`src/rtl/isa.vh`:
```
// rtl/isa.vh - TileLink A/D channel opcode encodings
`ifndef ISA_VH
`define ISA_VH
`define TL_A_PUT_FULL_DATA    3'd0
`define TL_A_PUT_PARTIAL_DATA 3'd1
`define TL_A_GET              3'd4
`define TL_D_ACCESS_ACK       3'd0
`define TL_D_ACCESS_ACK_DATA  3'd1
`endif

```
`src/rtl/remote_mem_pkg.sv`:
```
// rtl/remote_mem_pkg.sv - shared state/kind types and byte-protocol constants for remote_mem
package remote_mem_pkg;

  typedef enum logic [2:0] {
    IDLE,
    CMD_HDR,
    CMD_ADDR,
    CMD_DATA,
    RSP_READ,
    RSP_CAP,
    ACK
  } state_t;

  typedef enum logic [1:0] {
    KIND_GET,
    KIND_PUT,
    KIND_BAD
  } kind_t;

  localparam logic [7:0] RM_OP_GET = 8'h00;
  localparam logic [7:0] RM_OP_PUT = 8'h01;
  localparam logic [7:0] RM_STS_OK = 8'h00;

  // Byte count of a beat of the given (already clamped) log2 size.
  function automatic logic [3:0] size_bytes(input logic [2:0] size);
    return 4'd1 << size;
  endfunction

endpackage

```
`src/rtl/remote_mem_if.sv`:
```
// rtl/remote_mem_if.sv - TileLink-style A/D channel bundle with master/slave views
interface remote_mem_if #(
  parameter int DATA_BYTES = 8,
  parameter int SOURCE_W   = 4
);
  logic                    a_valid;
  logic                    a_ready;
  logic [2:0]              a_opcode;
  logic [2:0]              a_size;
  logic [SOURCE_W-1:0]     a_source;
  logic [63:0]             a_address;
  logic [DATA_BYTES-1:0]   a_mask;
  logic [DATA_BYTES*8-1:0] a_data;

  logic                    d_valid;
  logic                    d_ready;
  logic [2:0]              d_opcode;
  logic [2:0]              d_size;
  logic [SOURCE_W-1:0]     d_source;
  logic [DATA_BYTES*8-1:0] d_data;

  modport master (
    output a_valid, a_opcode, a_size, a_source, a_address, a_mask, a_data, d_ready,
    input  a_ready, d_valid, d_opcode, d_size, d_source, d_data
  );

  modport slave (
    input  a_valid, a_opcode, a_size, a_source, a_address, a_mask, a_data, d_ready,
    output a_ready, d_valid, d_opcode, d_size, d_source, d_data
  );
endinterface

```
`src/rtl/remote_mem_ser.sv`:
```
// rtl/remote_mem_ser.sv - LSB-first byte serialiser feeding the command FIFO
module remote_mem_ser (
  input  logic        clk,
  input  logic        rst,
  input  logic        load,
  input  logic [63:0] vec,
  input  logic [3:0]  cnt,
  input  logic        full,
  output logic        wr_en,
  output logic [7:0]  din,
  output logic        busy
);
  logic [63:0] shreg;
  logic [3:0]  left;

  assign busy  = (left != 4'd0);
  assign wr_en = busy && !full;
  assign din   = wr_en ? shreg[7:0] : 8'h00;

  // Load a fresh vector, or retire one byte each cycle the FIFO accepts it.
  always_ff @(posedge clk or posedge rst) begin
    if (rst) begin
      shreg <= '0;
      left  <= '0;
    end else if (load) begin
      shreg <= vec;
      left  <= cnt;
    end else if (wr_en) begin
      shreg <= {8'h00, shreg[63:8]};
      left  <= left - 4'd1;
    end
  end
endmodule

```
`src/rtl/remote_mem.sv`:
```
// rtl/remote_mem.sv - TileLink slave forwarding Get/Put over byte FIFOs; Put forwarding under REMOTE_MEM_PUT_EN
`include "isa.vh"
module remote_mem #(
  parameter int ADDR_BYTES = 8,
  parameter int DATA_BYTES = 8,
  parameter int SOURCE_W   = 4
) (
  input  logic        clk,
  input  logic        rst,
  remote_mem_if.slave bus,
  input  logic        full,
  output logic        wr_en,
  output logic [7:0]  din,
  input  logic        empty,
  output logic        rd_en,
  input  logic [7:0]  dout
);
  import remote_mem_pkg::*;

  localparam int         DW       = DATA_BYTES * 8;
  localparam logic [2:0] MAX_SIZE = 3'($clog2(DATA_BYTES));

  state_t              state, state_nx;
  kind_t               kind_q, req_kind;
  logic [2:0]          eff_size, size_q, opc_q, k_q;
  logic [63:0]         addr_q;
  logic [SOURCE_W-1:0] src_q;
  logic [3:0]          need_q;
  logic [DW-1:0]       rdata_q;
  logic                accept, ser_load, ser_busy;
  logic [63:0]         ser_vec;
  logic [3:0]          ser_cnt;
  logic [7:0]          hdr_op;
`ifdef REMOTE_MEM_PUT_EN
  logic [DW-1:0]       wdata_q;
  wire unused_ok = &{1'b0, bus.a_mask};
`else
  wire unused_ok = &{1'b0, bus.a_mask, bus.a_data};
`endif

  assign accept         = (state == IDLE) && bus.a_valid;
  assign eff_size       = (bus.a_size > MAX_SIZE) ? MAX_SIZE : bus.a_size;
  assign hdr_op         = (req_kind == KIND_PUT) ? RM_OP_PUT : RM_OP_GET;
  assign bus.a_ready    = (state == IDLE);
  assign bus.d_valid    = (state == ACK);
  assign bus.d_opcode   = opc_q;
  assign bus.d_size     = size_q;
  assign bus.d_source   = src_q;
  assign bus.d_data     = rdata_q;

  // Classify the incoming A opcode; Put is only forwarded when the Put path is built in.
  always_comb begin
    req_kind = KIND_BAD;
    if (bus.a_opcode == `TL_A_GET) req_kind = KIND_GET;
`ifdef REMOTE_MEM_PUT_EN
    else if (bus.a_opcode == `TL_A_PUT_FULL_DATA || bus.a_opcode == `TL_A_PUT_PARTIAL_DATA)
      req_kind = KIND_PUT;
`endif
  end

  remote_mem_ser u_ser (
    .clk   (clk),
    .rst   (rst),
    .load  (ser_load),
    .vec   (ser_vec),
    .cnt   (ser_cnt),
    .full  (full),
    .wr_en (wr_en),
    .din   (din),
    .busy  (ser_busy)
  );

  // State register.
  always_ff @(posedge clk or posedge rst) begin
    if (rst) state <= IDLE;
    else     state <= state_nx;
  end

  // Next state, serialiser loads for each frame section, and response pops.
  always_comb begin
    state_nx = state;
    ser_load = 1'b0;
    ser_vec  = '0;
    ser_cnt  = '0;
    rd_en    = 1'b0;
    case (state)
      IDLE: if (bus.a_valid) begin
        if (req_kind == KIND_BAD) state_nx = ACK;
        else begin
          ser_load = 1'b1;
          ser_vec  = {48'h0, 5'h0, eff_size, hdr_op};
          ser_cnt  = 4'd2;
          state_nx = CMD_HDR;
        end
      end
      CMD_HDR: if (!ser_busy) begin
        ser_load = 1'b1;
        ser_vec  = addr_q;
        ser_cnt  = 4'(ADDR_BYTES);
        state_nx = CMD_ADDR;
      end
      CMD_ADDR: if (!ser_busy) begin
`ifdef REMOTE_MEM_PUT_EN
        if (kind_q == KIND_PUT) begin
          ser_load = 1'b1;
          ser_vec  = 64'(wdata_q);
          ser_cnt  = size_bytes(size_q);
          state_nx = CMD_DATA;
        end else
`endif
        state_nx = RSP_READ;
      end
`ifdef REMOTE_MEM_PUT_EN
      CMD_DATA: if (!ser_busy) state_nx = RSP_READ;
`endif
      RSP_READ: if (!empty) begin
        rd_en    = 1'b1;
        state_nx = RSP_CAP;
      end
      RSP_CAP:  state_nx = (({1'b0, k_q} + 4'd1) >= need_q) ? ACK : RSP_READ;
      ACK:      if (bus.d_ready) state_nx = IDLE;
      default:  state_nx = IDLE;
    endcase
  end

  // Latch the request on acceptance and gather response bytes into the D beat.
  always_ff @(posedge clk or posedge rst) begin
    if (rst) begin
      kind_q  <= KIND_BAD;
      size_q  <= '0;
      opc_q   <= '0;
      addr_q  <= '0;
      src_q   <= '0;
      need_q  <= '0;
      k_q     <= '0;
      rdata_q <= '0;
`ifdef REMOTE_MEM_PUT_EN
      wdata_q <= '0;
`endif
    end else begin
      if (accept) begin
        kind_q  <= req_kind;
        size_q  <= eff_size;
        opc_q   <= (req_kind == KIND_GET) ? `TL_D_ACCESS_ACK_DATA : `TL_D_ACCESS_ACK;
        addr_q  <= bus.a_address;
        src_q   <= bus.a_source;
        need_q  <= (req_kind == KIND_GET) ? size_bytes(eff_size) : 4'd1;
        k_q     <= '0;
        rdata_q <= '0;
`ifdef REMOTE_MEM_PUT_EN
        wdata_q <= bus.a_data;
`endif
      end
      if (state == RSP_CAP) begin
        k_q <= k_q + 3'd1;
        if (kind_q == KIND_GET) begin
          for (int i = 0; i < DATA_BYTES; i++)
            if (k_q == 3'(i)) rdata_q[i*8 +: 8] <= dout;
        end
      end
    end
  end
endmodule

```
`src/flat_wrapper.sv`:
```
// flat-port wrapper written by rule: the top's interface ports become plain ports
module remote_mem_flat import remote_mem_pkg::*;
#(
  parameter int ADDR_BYTES = 8,
  parameter int DATA_BYTES = 8,
  parameter int SOURCE_W   = 4
)
  (clk, rst, full, wr_en, din, empty, rd_en, dout, bus_a_valid, bus_a_opcode, bus_a_size, bus_a_source, bus_a_address, bus_a_mask, bus_a_data, bus_d_ready, bus_a_ready, bus_d_valid, bus_d_opcode, bus_d_size, bus_d_source, bus_d_data);
  remote_mem_if #(.DATA_BYTES(DATA_BYTES), .SOURCE_W(SOURCE_W)) bus_i ();
  input  logic clk;
  input  logic rst;
  input  logic full;
  output logic wr_en;
  output logic [7:0] din;
  input  logic empty;
  output logic rd_en;
  input  logic [7:0] dout;
  input wire logic [$bits(bus_i.a_valid)-1:0] bus_a_valid;
  input wire logic [$bits(bus_i.a_opcode)-1:0] bus_a_opcode;
  input wire logic [$bits(bus_i.a_size)-1:0] bus_a_size;
  input wire logic [$bits(bus_i.a_source)-1:0] bus_a_source;
  input wire logic [$bits(bus_i.a_address)-1:0] bus_a_address;
  input wire logic [$bits(bus_i.a_mask)-1:0] bus_a_mask;
  input wire logic [$bits(bus_i.a_data)-1:0] bus_a_data;
  input wire logic [$bits(bus_i.d_ready)-1:0] bus_d_ready;
  output wire logic [$bits(bus_i.a_ready)-1:0] bus_a_ready;
  output wire logic [$bits(bus_i.d_valid)-1:0] bus_d_valid;
  output wire logic [$bits(bus_i.d_opcode)-1:0] bus_d_opcode;
  output wire logic [$bits(bus_i.d_size)-1:0] bus_d_size;
  output wire logic [$bits(bus_i.d_source)-1:0] bus_d_source;
  output wire logic [$bits(bus_i.d_data)-1:0] bus_d_data;
  assign bus_i.a_valid = bus_a_valid;
  assign bus_i.a_opcode = bus_a_opcode;
  assign bus_i.a_size = bus_a_size;
  assign bus_i.a_source = bus_a_source;
  assign bus_i.a_address = bus_a_address;
  assign bus_i.a_mask = bus_a_mask;
  assign bus_i.a_data = bus_a_data;
  assign bus_i.d_ready = bus_d_ready;
  assign bus_a_ready = bus_i.a_ready;
  assign bus_d_valid = bus_i.d_valid;
  assign bus_d_opcode = bus_i.d_opcode;
  assign bus_d_size = bus_i.d_size;
  assign bus_d_source = bus_i.d_source;
  assign bus_d_data = bus_i.d_data;
  remote_mem #(.ADDR_BYTES(ADDR_BYTES), .DATA_BYTES(DATA_BYTES), .SOURCE_W(SOURCE_W)) u_core (.clk(clk), .rst(rst), .bus(bus_i), .full(full), .wr_en(wr_en), .din(din), .empty(empty), .rd_en(rd_en), .dout(dout));
endmodule
```
`config.mk`:
```
export PLATFORM = ihp-sg13g2
export DESIGN_NAME = remote_mem_flat
export DESIGN_NICKNAME = d
export VERILOG_FILES = /design/src/rtl/remote_mem_pkg.sv /design/src/rtl/remote_mem_if.sv /design/src/rtl/remote_mem_ser.sv /design/src/rtl/remote_mem.sv /design/src/flat_wrapper.sv
export VERILOG_INCLUDE_DIRS = /design/src /design/src/rtl
export SDC_FILE = /design/constraint.sdc
export NUM_CORES = 1
export LEC_CHECK = 0
export ABC_AREA = 1
export ABC_CLOCK_PERIOD_IN_PS = 4160
export BUFFER_PORTS_ARGS = -buffer_cell sg13g2_buf_2
export CAP_MARGIN = 20
export CELL_PAD_IN_SITES_DETAIL_PLACEMENT = 1
export CELL_PAD_IN_SITES_GLOBAL_PLACEMENT = 1
export CORE_AREA = 25 25 215 255
export CTS_CLUSTER_SIZE = 6
export DETAILED_ROUTE_END_ITERATION = 8
export DIE_AREA = 0 0 240 280
export GPL_TIMING_DRIVEN = 1
export PLACE_DENSITY = 0.79
export SLEW_MARGIN = 20
export SYNTH_ARGS = -nofsm -noshare
export SYNTH_HDL_FRONTEND = slang
export SYNTH_HIERARCHICAL = 1
export SYNTH_SLANG_ARGS = --single-unit
```
`constraint.sdc`:
```
create_clock -name clk -period 4.16 [get_ports clk]
set_clock_uncertainty 0.05 [all_clocks]
set_input_delay 0.624 -clock clk [delete_from_list [all_inputs] [get_ports clk]]
set_output_delay 0.624 -clock clk [all_outputs]
set_load 0.1 [all_outputs]
```
==> run_results.csv, run 1 <==
group,metric,value,unit
worst_setup_path,startpoint_type,"flip-flop",
detailed_routing,wl,40230,um
timing,worst_pin_slew,0.3062,ns
synth,syn_inst,1103,
floorplanning,initial_core_util,42.62,%
floorplanning,rows,60,
placement,port_buffers,170,
worst_setup_path,cp_num_buf_inv,3,
synth,yosys_register_bits,214,
clocking,ctsHoldBuffers,0,
worst_setup_path,cp.required,3.49,ns
worst_setup_path,slowest_delay,0.22,ns
timing,period_needed,2.388,ns
floorplanning,dieWidth,240,um
hold_path,hold_class,"flip-flop to flip-flop",
worst_setup_path,crit_top_cell,"buf_1",
synth,ys_seq_area_share,57.34,%
timing,setup_tns,0,ns
pwr,vdd_drop_max,4.080,mV
floorplanning,nWellTaps,0,
global_route,antenna_found_initial,0,
synth,synth-main-ff-cell,"dfrbpq_1",
synth,yosys_warnings,5,
clocking,tritoncts,"done",
worst_setup_path,reg2reg_to,"u_core/u_ser/shreg[36]",
clocking,cts-resized-gates,0,
clocking,cts_buffers,45,
placement,gp_congestion,0.5722,
worst_setup_path,crit_arrival,1.71,ns
detailed_routing,ant_nets,0,
floorplanning,io_pins,246,
timing,setup_viol,0,
timing,drv_fanout,0,
floorplanning,die_height,280,um
finish,fin_nets,1543,
pwr,finalPower,7.624,mW
clocking,htree_levels,3,
detailed_routing,viasPerCell,5.843,
timing,rsz0062_at_grt,"no",
timing,hold_viol_final,0,
clocking,clkSinkCount,214,
pwr,powerDensity,346.3,nW/um2
finish,syn2layout_area_growth,20.41,%
clocking,cts_buffer_depth,3,
detailed_routing,wire_per_inst,29.03,um
worst_setup_path,critPathMaxFanout,8,
pwr,p_leak,1313,nW
detailed_routing,vias,8098,
timing,slew_headroom,87.79,%
job,maxCapViolations,0,
synth,ys_types,28,
synth,syn_area,18280,um2
floorplanning,fp.dieArea,67200,um2
floorplanning,coreArea,42890,um2
global_route,grt_max_degree,9,
worst_setup_path,crit_end,"din[4]",
clocking,cts_setup_buffers,0,
finish,drive_gt1_share,17.10,%
timing,clock.fmax,0.4188,GHz
placement,place_hpwl,31370,um
worst_setup_path,path_depth,7,
finish,antenna_cells,0,
worst_setup_path,crit_family,"simple AND/OR/NAND/NOR gates",
global_route,grt_usage,7.860,%
worst_setup_path,reg2reg_from,"u_core/state[1]",
global_route,grt_overflow,0,
global_route,grt_pass1_vias,8632,
worst_setup_path,path_class,"flip-flop to output port",
worst_setup_path,ff2ff_path_depth,15,
timing,slew_viol_final,0,
worst_setup_path,reg2reg_slack,1.87,ns
detailed_routing,drt_iter0_drc,315,
clocking,insertion_delay,0.30,ns
clocking,root_buffer,"buf_8",
global_route,grt_pass1_wl,61620,um
timing,post-route-period-util,57.40,%
synth,syn_area_per_cell,16.57,um2
clocking,clk_pin_slew_worst_paths,0.02,ns
worst_setup_path,cp-end-kind,"output port",
detailed_routing,drc,0,
worst_setup_path,slowest_stage,"buf_2",
worst_setup_path,path_cells,"nor2_2, nand3_1, nand2_1, buf_1, buf_1, nor2b_1, buf_2",
worst_setup_path,cp-startpoint,"u_core/u_ser/left[0]",
outcome,status,"complete, no violations",
detailed_routing,firstDrtPassIters,4,
metrics by stage:
stage,setup WS (ns),std cells,instance area [um2],hold WS (ns),utilization (%)
floorplan,0.7888,1107,18310,0.2238,-
global placement,1.672,1336,19980,0.2311,46.58
detailed placement,1.624,1336,19980,0.2361,46.58
CTS,1.707,1386,22010,0.2431,51.32
global route,1.578,1386,22010,0.2586,51.32
finish,1.772,1386,22010,0.2414,51.32
layout make-up:
type	instances	area [um2]
clock buffers	49	2027
inverters	96	546.1
clock inverters	1	7.258
multi-input cells	716	6392
repair buffers	305	2522
flip-flops and latches	214	10480
fillers	2873	20880
tie cells	5	36.29
worst min-delay path, cell delays in order (launching register included):
cell and delay (ns):
dfrbpq_1 0.17, nand3_1 0.04, o21ai_1 0.04
cells in the mapped netlist (5+ instances only):
cell,number,share of area [%]
dfrbpq_1,214,57
nand2_1,165,6.6
nand3_1,141,7.0
o21ai_1,126,6.3
inv_1,91,2.7
nor2b_1,70,3.5
nor2_1,58,2.3
a21oi_1,55,2.7
nand2b_1,48,2.4
buf_1,32,1.3
buf_2,27,1.3
mux2_1,27,2.7
buf_4,10,0.79
nor2_2,6,0.36
nand2_2,5,0.30
nor3_1,5,0.25
where the power goes:
part | switching, mW | internal (mW) | total, mW
Clock | 0.681 | 1.55 | 2.23
Combinational | 1.22 | 0.492 | 1.71
Sequential | 0.156 | 3.52 | 3.68
Total | 2.06 | 5.57 | 7.62
layer usage:
| layer | wire (um) | track usage [%] | part of all wire, % | up-vias |
|---|---|---|---|---|
| Metal5 | 0 | 0 | 0 | - |
| Metal3 | 16840 | 11.65 | 42 | 77 |
| Metal4 | 567 | 0 | 1.4 | 0 |
| Metal2 | 22820 | 20.83 | 57 | 3695 |
| Metal1 | - | - | - | 4326 |
cells by family after synthesis:
group | synth area share [%]
compound gates | 9.270
buf+inv | 7.652
mux | 2.680
flops | 57.34
simple gates | 22.94
xor+xnor | 0.07940
other cells | 0.03970
placed cells by master (no fill, tap or decap):
master and n:
nand3_1 141, tielo 5, a21oi_1 55, nand2_1 165
nand2b_1 48, o21ai_1 126, inv_2 4, a21o_1 3
buf_2 170, nor4_1 1, buf_8 9, nor2_1 58
dfrbpq_1 214, nand4_1 3, a221oi_1 1, nor3_1 5
inv_1 91, mux2_1 27, buf_1 135, nor2b_1 70
nor2_2 6, nand2_2 5, nor3_2 1, buf_16 40
inv_4 1, xnor2_1 1, inv_8 1
worst min path at each step:
stage	from	end	slack, ns	cells after the start
floorplan	u_core/u_ser/shreg[14]	u_core/u_ser/shreg[14]	0.22	2
global placement	u_core/bus.d_data[6]	u_core/bus.d_data[6]	0.23	2
detailed placement	u_core/u_ser/shreg[32]	u_core/u_ser/shreg[32]	0.24	2
CTS	u_core/bus.d_data[15]	u_core/bus.d_data[15]	0.24	2
global route	u_core/bus.d_data[9]	u_core/bus.d_data[9]	0.26	2
finish	u_core/bus.d_data[15]	u_core/bus.d_data[15]	0.24	2
registers in the layout, summed over array words and instances (netlist names), 3 cells and up:
name                 cells
u_core/addr_q           64
u_core/bus.d_data       64
u_core/u_ser/shreg      64
u_core/bus.d_source      4
u_core/need_q            4
u_core/u_ser/left        4
u_core/k_q               3
u_core/state             3
No activity file was read; power rests on OpenSTA's default activity.
==> run 2: changes to the inputs <==
ABC_CLOCK_PERIOD_IN_PS = 2300   (was 4160)
clock period = 2.3 ns   (was 4.16 ns; I/O delays follow)
==> run_results.csv, run 2 (synthesis results as in run 1) <==
group,metric,value,unit
outcome,status,"complete, no violations",
detailed_routing,wl_metal4,693,um
worst_setup_path,crit_family,"simple AND/OR/NAND/NOR gates",
clocking,cts_buffer_depth,3,
worst_setup_path,slowest_delay,0.25,ns
floorplanning,rows,60,
detailed_routing,wl,40590,um
pwr,p_int,10.07,mW
clocking,tritoncts,"done",
detailed_routing,vias,8214,
pwr,power.switching,3.719,mW
finish,n_fill_cell,2877,
timing,layout_setup_ws,0.2105,ns
hold_path,hold_class,"input port to flip-flop",
timing,clock.fmax,0.4786,GHz
pwr,powerDensity,624.3,nW/um2
finish,fin_cells,1396,
pwr,p_leak,1303,nW
worst_setup_path,reg2reg_from,"u_core/state[1]",
timing,period_needed,2.090,ns
floorplanning,die_height,280,um
timing,slew_viol_final,0,
floorplanning,fp.dieArea,67200,um2
finish,syn2layout_area_growth,20.84,%
detailed_routing,drc,0,
detailed_routing,wl_metal3,16860,um
floorplanning,initial_core_util,42.62,%
clocking,root_buffer,"buf_8",
placement,port_buffers,170,
global_route,grt_pass1_vias,8735,
job,maxCapViolations,0,
global_route,antenna_found_initial,0,
pwr,p_seq_share,48.3,%
finish,antenna_cells,0,
finish,layout_commonest_cell,"dfrbpq_1",
worst_setup_path,crit_arrival,2.22,ns
finish,drive_gt1_share,17.19,%
placement,dp.cells,1346,
hold_path,hold_depth,3,
worst_setup_path,ff2ff_path_depth,14,
floorplanning,dieWidth,240,um
placement,gp_congestion,0.5725,
clocking,cts_buffers,45,
timing,post-route-period-util,90.85,%
worst_setup_path,cp-end-kind,"flip-flop",
worst_setup_path,cp_num_buf_inv,5,
clocking,clkSinkCount,214,
floorplanning,coreArea,42890,um2
pwr,clockPowerShare,29.2,%
detailed_routing,firstDrtPassIters,4,
global_route,grt_usage,7.959,%
finish,layout_common_cells,"dfrbpq_1 (214), buf_2 (172), nand2_1 (165)",
finish,fin_nets,1553,
clocking,htree_levels,3,
timing,drv_fanout,0,
pwr,pwr-share-comb,22.5,%
timing,slew_headroom,83.84,%
clocking,clk_pin_slew_worst_paths,0.02,ns
floorplanning,nWellTaps,0,
clocking,cts-resized-gates,0,
detailed_routing,metal2_length,23030,um
global_route,grt_overflow,0,
floorplanning,io_pins,246,
clocking,cts_setup_buffers,0,
worst_setup_path,critPathMaxFanout,8,
worst_setup_path,reg2reg_to,"u_core/u_ser/shreg[37]",
pwr,vdd_drop_max,18.01,mV
timing,rsz0062_at_grt,"no",
placement,place_ws,0.2772,ns
hold_path,hold_end,"u_core/addr_q[4]",
clocking,insertion_delay,0.30,ns
worst_setup_path,slowest_stage,"dfrbpq_1",
worst_setup_path,path_class,"flip-flop to flip-flop",
detailed_routing,viasPerCell,5.884,
detailed_routing,drt_iter0_drc,346,
timing,setup_tns,0,ns
finish,final_util,51.51,%
timing,hold_viol_final,0,
worst_setup_path,startpoint_type,"flip-flop",
worst_setup_path,path_cells,"nor2_2, nand2_1, nor2_2, inv_8, nor2_2, inv_2, nand2_1, buf_1, buf_1, buf_1, nor2b_1, a21oi_1, nand2b_1, nand2_1",
clocking,ctsHoldBuffers,0,
detailed_routing,wire_per_inst,29.08,um
hold_path,min_from,"bus_a_address[4]",
worst_setup_path,reg2reg_slack,0.21,ns
global_route,grt_pass1_wl,62210,um
placement,place_hpwl,31160,um
timing,worst_pin_slew,0.4052,ns
global_route,grt_max_degree,9,
worst_setup_path,cp.required,2.43,ns
pwr,swShare,26.96,%
timing,setup_viol,0,
detailed_routing,ant_nets,0,
## run 2: cell types whose count changed in the layout (fill, tap and decap cells not counted)
cell and delta:
buf_1 +8, inv_2 +1, buf_2 +2, inv_1 -1
## run 2: power groups by stage
stage / sequential (mW) / clock [mW] / combinational, mW
floorplan: 7.51 / 0 / 1.55
global placement: 6.68 / 0 / 3.03
detailed placement: 6.70 / 0 / 3.10
CTS: 6.68 / 4.06 / 3.13
global route: 6.74 / 4.21 / 3.38
finish: 6.66 / 4.03 / 3.10
## run 2: metrics by stage
step	instance area [um2]	total power [mW]	hold slack (ns)
2_1_floorplan	18310	9.058	0.2238
4_1_cts	22090	13.87	0.1284
5_1_grt	22090	14.33	0.1181
3_5_place_dp	20060	9.805	0.2366
3_3_place_gp	20060	9.711	0.2306
6_report	22090	13.79	0.1585
## run 2: how the worst max path moves through the flow
stage / from / to / depth (start not counted) / slack (ns)
6_report: u_core/state[1] / u_core/u_ser/shreg[37] / 14 / 0.21
5_1_grt: u_core/state[1] / u_core/u_ser/shreg[37] / 14 / 0.01
4_1_cts: u_core/state[1] / u_core/u_ser/shreg[37] / 14 / 0.22
3_5_place_dp: u_core/state[1] / u_core/u_ser/left[2] / 15 / 0.28
3_3_place_gp: bus_a_valid / u_core/u_ser/left[2] / 15 / 0.30
2_1_floorplan: empty / rd_en / 1 / 0.30
## run 2: area by class of cell
type	instances	area [um2]	area share [%]
tie	5	36.29	0.1643
clock buffer	49	2027	9.174
multi-input combinational	716	6392	28.93
inverter	96	547.9	2.480
sequential	214	10480	47.45
timing repair buffer	315	2598	11.76
clock inverter	1	7.258	0.03285
## run 2: per-layer routing
| layer | part of all wire [%] | vias to the layer above | track usage [%] |
|---|---|---|---|
| Metal2 | 57 | 3785 | 21.20 |
| Metal4 | 1.7 | 0 | 0.02611 |
| Metal5 | 0 | - | 0 |
| Metal3 | 42 | 77 | 11.70 |
| Metal1 | - | 4352 | - |
## run 2: worst register-to-register path, stage delays in order (launching register included)
cell	delay, ns
dfrbpq_1	0.25
nor2_2	0.13
nand2_1	0.11
nor2_2	0.20
inv_8	0.07
nor2_2	0.08
inv_2	0.07
nand2_1	0.16
buf_1	0.20
buf_1	0.17
buf_1	0.16
nor2b_1	0.06
a21oi_1	0.12
nand2b_1	0.11
nand2_1	0.06
==> run 3: changes to the inputs <==
PLACE_DENSITY = not set   (was 0.79)
PLACE_DENSITY_LB_ADDON = 0.1   (was not set)
==> run_results.csv, run 3 (synthesis results as in run 1) <==
group,metric,value,unit
detailed_routing,drc,0,
clocking,tritoncts,"done",
timing,slew_headroom,77.19,%
worst_setup_path,crit_family,"buffers and inverters",
timing,layout_setup_ws,0.3566,ns
timing,worst_pin_slew,0.5719,ns
global_route,grt_usage,7.818,%
finish,drive_gt1_share,17.31,%
pwr,powerDensity,623.5,nW/um2
detailed_routing,drt_iter0_drc,374,
clocking,root_buffer,"buf_8",
detailed_routing,viasPerCell,5.798,
clocking,cts_buffer_depth,3,
worst_setup_path,cp-end-kind,"flip-flop",
floorplanning,fp.dieArea,67200,um2
timing,drv_fanout,0,
floorplanning,die_height,280,um
floorplanning,dieWidth,240,um
timing,clock.fmax,0.5146,GHz
floorplanning,nWellTaps,0,
timing,slew_viol_final,0,
pwr,vdd_drop_max,9.177,mV
finish,fin_nets,1555,
finish,layout_common_cells,"dfrbpq_1 (214), buf_2 (174), nand2_1 (165)",
detailed_routing,wire_per_inst,28.71,um
detailed_routing,vias,8106,
placement,gp_congestion,0.5465,
worst_setup_path,path_class,"flip-flop to flip-flop",
clocking,clkSinkCount,214,
finish,syn2layout_area_growth,20.94,%
worst_setup_path,slowest_delay,0.22,ns
floorplanning,rows,60,
global_route,grt_pass1_vias,8554,
floorplanning,coreArea,42890,um2
clocking,cts-resized-gates,0,
finish,layout_commonest_cell,"dfrbpq_1",
hold_path,min_from,"bus_a_address[19]",
worst_setup_path,startpoint_type,"flip-flop",
placement,place_hpwl,31310,um
detailed_routing,firstDrtPassIters,4,
pwr,p_leak,1315,nW
clocking,insertion_delay,0.30,ns
timing,period_needed,1.943,ns
detailed_routing,ant_nets,0,
timing,rsz0062_at_grt,"no",
clocking,htree_levels,3,
floorplanning,initial_core_util,42.62,%
clocking,clk_pin_slew_worst_paths,0.02,ns
worst_setup_path,critPathMaxFanout,8,
timing,post-route-period-util,84.50,%
timing,hold_viol_final,0,
clocking,ctsHoldBuffers,0,
floorplanning,io_pins,246,
clocking,cts_setup_buffers,0,
clocking,cts_buffers,45,
worst_setup_path,crit_top_cell,"buf_1",
timing,setup_viol,0,
placement,port_buffers,170,
global_route,grt_overflow,0,
finish,antenna_cells,0,
timing,setup_tns,0,ns
worst_setup_path,cp-startpoint,"u_core/state[2]",
detailed_routing,wl,40140,um
worst_setup_path,slowest_stage,"dfrbpq_1",
global_route,antenna_found_initial,0,
worst_setup_path,cp_num_buf_inv,7,
hold_path,hold_class,"input port to flip-flop",
outcome,status,"complete, no violations",
job,maxCapViolations,0,
placement,place_ws,0.3425,ns
global_route,grt_pass1_wl,60900,um
worst_setup_path,cp.required,2.41,ns
worst_setup_path,reg2reg_from,"u_core/state[2]",
worst_setup_path,crit_arrival,2.05,ns
worst_setup_path,path_cells,"inv_1, nand2_1, nor2_2, inv_8, buf_1, buf_1, buf_1, buf_1, buf_1, nand3_1, o21ai_1",
global_route,grt_max_degree,9,
-- run 3: cell types whose count changed in the layout (fill, tap and decap cells not counted) --
cell / previous run / this run
buf_2: 172 / 174
-- run 3: through the flow --
step	cells	hold WS, ns	area (um2)	total power [mW]	util, %
6_report	1398	0.1574	22110	13.78	51.55
5_1_grt	1398	0.1101	22110	14.32	51.55
4_1_cts	1398	0.1345	22110	13.87	51.55
3_5_place_dp	1348	0.2322	20080	9.816	46.81
3_3_place_gp	1348	0.2223	20080	9.754	46.81
2_1_floorplan	1107	0.2238	18310	9.058	-
-- run 3: worst register-to-register path, stage by stage (launching register included) --
cell	delay (ns)
dfrbpq_1	0.22
inv_1	0.13
nand2_1	0.09
nor2_2	0.08
inv_8	0.03
buf_1	0.16
buf_1	0.21
buf_1	0.20
buf_1	0.20
buf_1	0.21
nand3_1	0.15
o21ai_1	0.07
-- run 3: cell type report --
cell class              instances  area (um2)
repair buffers                317        2616
inverters                      96       547.9
clock inverters                 1       7.258
tie cells                       5       36.29
clock buffers                  49        2027
fillers                      2846       20780
multi-input cells             716        6392
flip-flops and latches        214       10480
-- run 3: final timing paths --
kind / to / slack [ns] / cells after the start
max: u_core/bus.d_data[54] / 0.36 / 11
min: u_core/addr_q[19] / 0.16 / 3
max reg2reg: u_core/bus.d_data[54] / 0.36 / 11
min reg2reg: u_core/k_q[0] / 0.24 / 1
max in group asynchronous: u_core/bus.d_data[56] / 1.16 / 5
min in group asynchronous: u_core/u_ser/shreg[27] / 0.30 / 2
-- run 3: layer usage --
layer	track usage (%)	vias to the layer above	routed length, um
Metal3	11.49	64	16760
Metal2	20.84	3686	23000
Metal5	0	-	0
Metal4	0	0	376
Metal1	-	4356	-
-- run 3: report_power, final --
part / total, mW / internal, mW / switching (mW)
logic: 3.09 / 0.900 / 2.19
clock network: 4.04 / 2.80 / 1.24
registers: 6.65 / 6.38 / 0.278
